### config.mk
export PLATFORM = asap7
export DESIGN_NAME = sort4_seq
export DESIGN_NICKNAME = d
export VERILOG_FILES = /design/src/rtl/sort_pkg.sv /design/src/rtl/sort2.sv /design/src/rtl/sort4_seq.sv
export SDC_FILE = /design/constraint.sdc
export NUM_CORES = 1
export LEC_CHECK = 0
export ABC_AREA = 1
export BUFFER_PORTS_ARGS = -buffer_cell BUFx2_ASAP7_75t_R
export CELL_PAD_IN_SITES_DETAIL_PLACEMENT = 1
export CELL_PAD_IN_SITES_GLOBAL_PLACEMENT = 1
export CORE_UTILIZATION = 43
export CORNER = TC
export DETAILED_ROUTE_END_ITERATION = 8
export GPL_TIMING_DRIVEN = 0
export PLACE_DENSITY_LB_ADDON = 0.12
export SLEW_MARGIN = 20
export SYNTH_ARGS = -nofsm -noshare
export SYNTH_HDL_FRONTEND = slang
export SYNTH_SLANG_ARGS = --single-unit
### constraint.sdc
# times in ps, capacitances in fF
create_clock -name clk -period 300 [get_ports clk]
set_clock_uncertainty 10 [all_clocks]
set_input_delay 0 -clock clk [delete_from_list [all_inputs] [get_ports clk]]
set_output_delay 0 -clock clk [all_outputs]
set_load 0.5 [all_outputs]
### src/rtl/sort_pkg.sv
// Shared definitions for the sequential sorter: defaults, derived constants
// and the controller state encoding.
package sort_pkg;

  localparam int unsigned DEF_WIDTH = 4;
  localparam int unsigned DEF_DEPTH = 4;

  // Number of compare-exchange steps in one full bubble sort of a batch.
  function automatic int unsigned ncmp(input int unsigned depth);
    return depth * (depth - 1) / 2;
  endfunction

  localparam int unsigned NCMP = DEF_DEPTH * (DEF_DEPTH - 1) / 2;

  // Encodings kept identical to the legacy constants.
  typedef enum logic [1:0] {
    LOAD  = 2'd0,
    SORT  = 2'd1,
    DRAIN = 2'd2
  } state_t;

endpackage

### src/rtl/sort2.sv
// Combinational compare-exchange cell: out0 = min, out1 = max (unsigned).
module sort2 #(
  parameter int unsigned WIDTH = 4
) (
  input  logic [WIDTH-1:0] in0,
  input  logic [WIDTH-1:0] in1,
  output logic [WIDTH-1:0] out0,
  output logic [WIDTH-1:0] out1
);

  // Swap only when in1 is strictly smaller; equal values pass straight through.
  always_comb begin
    if (in1 < in0) begin
      out0 = in1;
      out1 = in0;
    end else begin
      out0 = in0;
      out1 = in1;
    end
  end

endmodule

### src/rtl/sort4_seq.sv
// Sequential bubble sorter: load DEPTH values over a valid/ready stream,
// sort them in place one compare-exchange per clock, then stream them out
// smallest first.
module sort4_seq
  import sort_pkg::*;
#(
  parameter int unsigned WIDTH = DEF_WIDTH,
  parameter int unsigned DEPTH = DEF_DEPTH
) (
  input  logic             clk,
  input  logic             reset,
  input  logic             in_valid,
  input  logic [WIDTH-1:0] in_data,
  output logic             in_ready,
  output logic             out_valid,
  output logic [WIDTH-1:0] out_data,
  input  logic             out_ready,
  output logic             busy
);

  localparam int unsigned CW = (DEPTH > 2) ? $clog2(DEPTH) : 1;
  localparam logic [CW-1:0] ONE      = CW'(1);
  localparam logic [CW-1:0] LAST     = CW'(DEPTH - 1);
  localparam logic [CW-1:0] LASTPASS = CW'(DEPTH - 2);

  state_t           state;
  logic [CW-1:0]    idx;
  logic [CW-1:0]    pass;
  logic [CW-1:0]    rd;
  logic [WIDTH-1:0] mem [DEPTH];

  logic [CW-1:0]    idx_nxt;
  logic [CW-1:0]    pass_end;
  logic [WIDTH-1:0] lo;
  logic [WIDTH-1:0] hi;

  // Neighbour index and the last compare position of the current pass.
  always_comb begin
    idx_nxt  = idx + ONE;
    pass_end = LASTPASS - pass;
  end

  sort2 #(.WIDTH(WIDTH)) u_sort2 (
    .in0  (mem[idx]),
    .in1  (mem[idx_nxt]),
    .out0 (lo),
    .out1 (hi)
  );

  // Handshake flags decode from registered state only.
  always_comb begin
    in_ready  = (state == LOAD);
    out_valid = (state == DRAIN);
    busy      = (state != LOAD);
    out_data  = mem[rd];
  end

  // Controller, counters and buffer; reset discards the batch but not the data.
  always_ff @(posedge clk) begin
    if (reset) begin
      state <= LOAD;
      idx   <= '0;
      pass  <= '0;
      rd    <= '0;
    end else begin
      case (state)
        LOAD: begin
          if (in_valid) begin
            mem[idx] <= in_data;
            if (idx == LAST) begin
              idx   <= '0;
              pass  <= '0;
              state <= SORT;
            end else begin
              idx <= idx_nxt;
            end
          end
        end
        SORT: begin
          mem[idx]     <= lo;
          mem[idx_nxt] <= hi;
          if (idx == pass_end) begin
            idx <= '0;
            if (pass == LASTPASS) begin
              rd    <= '0;
              state <= DRAIN;
            end else begin
              pass <= pass + ONE;
            end
          end else begin
            idx <= idx_nxt;
          end
        end
        DRAIN: begin
          if (out_ready) begin
            if (rd == LAST) begin
              idx   <= '0;
              state <= LOAD;
            end else begin
              rd <= rd + ONE;
            end
          end
        end
        default: state <= LOAD;
      endcase
    end
  end

endmodule

# After elaboration in Yosys (flattened, before gate mapping)
# Memories as Yosys holds them, arrays and structs flattened. A register that Yosys moved wholly into a read port is not among the register bits.
# Index checks and enable logic that the tools add are counted.
# Widths: inputs -> output; s select.
[op_classes] addsub=4 n_lt_le_gt_ge=1 n_eq_ne=14 muxes=35 bitwise=1 reduce_logical=9
[op_table] operator="$mux 2" n=21
[op_table] operator="$mux 4" n=3
[op_table] operator="$pmux 2 s3" n=2
[op_table] operator="$ne 2x2->1 const B" n=5
[op_table] operator="$reduce_and 5->1" n=2
[op_table] operator="$eq 2x2->1 const B" n=4
[op_table] operator="$pmux 2 s2" n=2
[op_table] operator="$mux 1" n=7
[op_table] operator="$add 2x1->2 const B" n=3
[op_table] operator="$ne 2x1->1 const B" n=3
[op_table] operator="$reduce_and 6->1" n=1
[op_table] operator="$reduce_bool 2->1" n=3
[op_table] operator="$lt 4x4->1" n=1
[op_table] operator="$reduce_and 4->1" n=1
[op_table] operator="$reduce_bool 3->1" n=1
[op_table] operator="$eq 2x1->1 const B" n=1
[op_table] operator="$eq 2x2->1" n=1
[op_table] operator="$logic_not 2->1" n=1
[op_table] operator="$sub 2x2->2 const A" n=1
[op_table] operator="$or 1x1->1" n=1
[word_totals] regBits=8 mem_bits_rw=16 inputBits=8 out_inout_bits=7 elab_cells=69 mem_count=1
[memory_table] name="mem" depth=4 word_bits=4 read_ports=3 rd_clocked_by_memory_dff=2 wr=2 line_no="sort4_seq.sv:30" source="logic [WIDTH-1:0] mem [DEPTH];"

# Longest topological paths before layout
[logic_depth] word_depth=6 depth_mapped=12 mapped_depth_nobuf=11

# Hierarchy
# From an unflattened synthesis, not the netlist that was laid out.
[hier_totals] hier_cells=317 area_unflattened_um2=35.604
[by_module_without_submodules] mod="sort4_seq" n_inst=1 cells_each=266 area_per_inst_um2=30.341 seq_area_each_um2=8.165
[by_module_without_submodules] mod="sort2" n_inst=1 cells_each=51 area_per_inst_um2=5.263 seq_area_each_um2=0.000

# Worst setup path after synthesis
# OpenSTA, ideal clock, no wires.
[synth_timing] path_type="register -> register" start="register idx[0]" end="memory mem[2][1]" setup_ps=21.4 arrival_time_ps=308.3 required_time_ps=268.6 path_slack_ps=-39.7 path_stages_with_launch=11 n_path_buf=0 synth_period_minus_slack_ps=339.7 path_cell_list="DFFHQNx1 INVx2 NOR2x1 AOI22x1 NAND2x2 NOR2x1 OAI21x1 AOI211x1 NOR2x1 AOI21x1 OAI21x1"
[synth_rtl] item="start, declared" line_no="sort4_seq.sv:27" source="logic [CW-1:0] idx;"
[synth_rtl] item="start signal, assigned" line_no="sort4_seq.sv:75" source="idx <= idx_nxt;"
[synth_rtl] item="start signal, assigned" line_no="sort4_seq.sv:91" source="idx <= idx_nxt;"
[synth_rtl] item="end, declared" line_no="sort4_seq.sv:30"

==> flow_summary.ini <==
[outcome]
status = complete, but fails checks
violations = setup timing

[detailed_routing]
drtAntennaViolNets = 0
wirelength_um = 774
vias = 2543
viasPerCell = 6.28
drt_iter0_markers = 25
avgRoutedWirePerCell_um = 1.91
drt_pass1_iterations = 3
drc = 0

[timing]
tns_ps = -776
fin_crit_sh = 1.20
fin_ws_ps = -59.0
worst_pin_slew_ps = 67.7
period_needed_ps = 359
setup_violations = 18
rsz0062_at_grt = true
finalMaxSlewViolations = 0
max_freq_mhz = 2790
relSlewSlack = 0.788
hold_viol = 0

[yosys]
synthXorXnorAreaFrac = 0.0245
async_reset_ff_frac = 0
synthAdderAreaFrac = 0.00394
syn_area_um2 = 33.3
avgSynthCellArea_um2 = 0.117
synth_area_leaders = DFFHQNx1 (24%), NOR2x1 (10%), OAI21x1 (9.1%)
synth_comb_area_leader = simple AND/OR/NAND/NOR gates
synthFlopType = DFFHQNx1
synth_cell_types = 34
synth_simple_gate_area_frac = 0.320
ys_seq_area_frac = 0.245
yosysTopAreaCellShare = 0.245
yosys.area.top_type = DFFHQNx1
synth_nets = 293
synth-seq-cells = 28
ys_warn_count = 1
synth-compound-area-share = 0.312
netlist_instances = 285

[clock_network]
cts_buffers = 3
cts_buffer_depth = 2
clkTransAtPathRegs_ps = 52
clk-insertion-delay-late_ps = 55
cts_max_level = 1
cts.sinks = 28
cts_tree = done
cts-root-buf = BUFx2

[worst_setup_path]
worst-r2r-cell-count = 13
regToRegStartpoint = idx[0]$_SDFFE_PP0P_
crit_arrival_ps = 387
critPathCaptureType = register
r2r_slack_ps = -59
crit_end = mem[1][0]$_DFFE_PP_
required_ps = 328
worstSetupPathType = reg -> reg
critPathMaxFanout = 5
critPathLaunchType = register
crit_start = idx[0]$_SDFFE_PP0P_
r2r_end = mem[1][0]$_DFFE_PP_

[place]
io_buffer_count = 14
dp_hpwl_um = 592
routabilityCongestion = 0.529

[layout]
n_antenna_cell = 0
final_cell_mix = INVx1 (41), BUFx2 (36), NOR2x1 (36)
drive_gt1_frac = 0.340
syn2layout_area_growth_pct = 21.0
nets = 350
n_fill_cell = 596
layout_commonest_cell = INVx1

[power_and_ir_drop]
comb_power_share = 0.581
totalPowerFinal_mw = 0.558
p_seq_frac = 0.335
clockPowerShare = 0.083
leakage_nw = 34.4
p_per_area_nw_per_um2 = 13800
vdd_ir_drop_max_uv = 3450
p_sw_frac = 0.473
p_switching_mw = 0.264
internal-power_mw = 0.294

[floorplanning]
core_area_um2 = 75.6
die_w_um = 10.8
fp-row-count = 32
die_height_um = 10.8
start_util = 0.441
dieArea_um2 = 117
design.portCount = 15

[global_routing]
grt_pass1_vias = 2456
grt_overflow = 0
grt_usage = 0.0839
grt_max_degree = 17
grt_first_pass_wirelength_mm = 1.20

[job]
cap_violations = 0

[hold_path]
hp-class = in -> reg
power groups by stage:
stage | sequential [mW] | clock, mW | combinational [mW]
after floorplan | 0.183 | 0 | 0.242
after global placement | 0.192 | 0 | 0.273
after detailed placement | 0.192 | 0 | 0.275
after CTS | 0.186 | 0.0471 | 0.315
after global routing | 0.189 | 0.0498 | 0.340
final | 0.187 | 0.0466 | 0.324
worst min path at each step:
stage,from,end,slack (ps),depth (start not counted)
4_1_cts,reset,state[1]$_SDFFE_PP0P_,2,6
3_5_place_dp,reset,state[1]$_SDFFE_PP0P_,7,2
5_1_grt,reset,state[1]$_SDFFE_PP0P_,2,6
3_3_place_gp,reset,state[1]$_SDFFE_PP0P_,7,2
2_1_floorplan,reset,state[1]$_SDFFE_PP0P_,-15,1
6_report,reset,state[1]$_SDFFE_PP0P_,3,6
layer usage:
| layer | global-route usage | routed length (µm) | vias up |
|---|---|---|---|
| M6 | 0 | 0 | 0 |
| M5 | 0.00926 | 11 | 0 |
| M3 | 0.176 | 382 | 90 |
| M4 | 0.0118 | 36 | 13 |
| M7 | 0 | 0 | - |
| M2 | 0.206 | 342 | 1395 |
| M1 | - | - | 1045 |
final cells by class:
| class | instances | area, µm² | share of cell area |
|---|---|---|---|
| buffer | 6 | 0.875 | 0.0217 |
| clock buffer | 3 | 0.219 | 0.00542 |
| clock inverter | 1 | 0.0729 | 0.00181 |
| inverter | 47 | 2.32 | 0.0575 |
| multi-input combinational | 204 | 22.5 | 0.558 |
| sequential | 28 | 8.18 | 0.203 |
| tap | 64 | 1.87 | 0.0463 |
| timing repair buffer | 52 | 4.30 | 0.107 |
cells by family after synthesis:
group	count (synthesis)
AO/OA/AOI/OAI	92
flip-flops	28
AND/OR/NAND/NOR	106
adder cells (fa/ha/maj)	1
XOR/XNOR	5
buffers and inverters	53
metrics by stage:
stage / hold WS [ps] / std cells / util / setup WS (ps) / cell area [µm²]
after CTS: 2.12 / 399 / 0.526 / -56.0 / 39.8
after global routing: 2.49 / 405 / 0.534 / -70.5 / 40.3
after detailed placement: 7.09 / 363 / 0.481 / -64.1 / 36.4
after global placement: 6.97 / 363 / 0.481 / -61.6 / 36.4
after floorplan: -15.3 / 285 / - / -32.6 / 33.5
final: 2.68 / 405 / 0.534 / -59.0 / 40.3
timing repair:
item | 4_1_cts | 5_1_grt
gates cloned | 1 | 1
pin swaps | 22 | 9
endpoints found under the hold margin | 26 | 0
gates resized for setup | 11 | 0
setup buffers | 14 | 5
hold buffers | 17 | 0
setup endpoints to repair | 12 | 18
synthesized netlist by cell type, types with 3 or more instances:
cell	number
INVx1	41
AND2x2	17
NAND2x2	5
NOR2x2	6
OR3x1	3
OA21x2	3
NAND2x1	15
AO221x1	4
NOR3x1	9
DFFHQNx1	28
OA211x2	3
XOR2x2	3
OAI21x1	26
AOI21x1	24
AO21x1	24
INVx2	3
AND3x1	8
NOR2x1	40
AOI211x1	3
critical path: stages, from the launching register on:
cell	delay (ps)
DFFHQNx2	78
BUFx6f	25
BUFx12f	19
AND2x4	21
AOI22x1	18
NAND2x2	17
NAND2x1	17
OAI21x1	22
BUFx6f	25
INVx3	7
OAI21x1	16
AOI21x1	17
AOI21x1	27
OAI21x1	19
No activity file was read; power rests on OpenSTA's default activity.
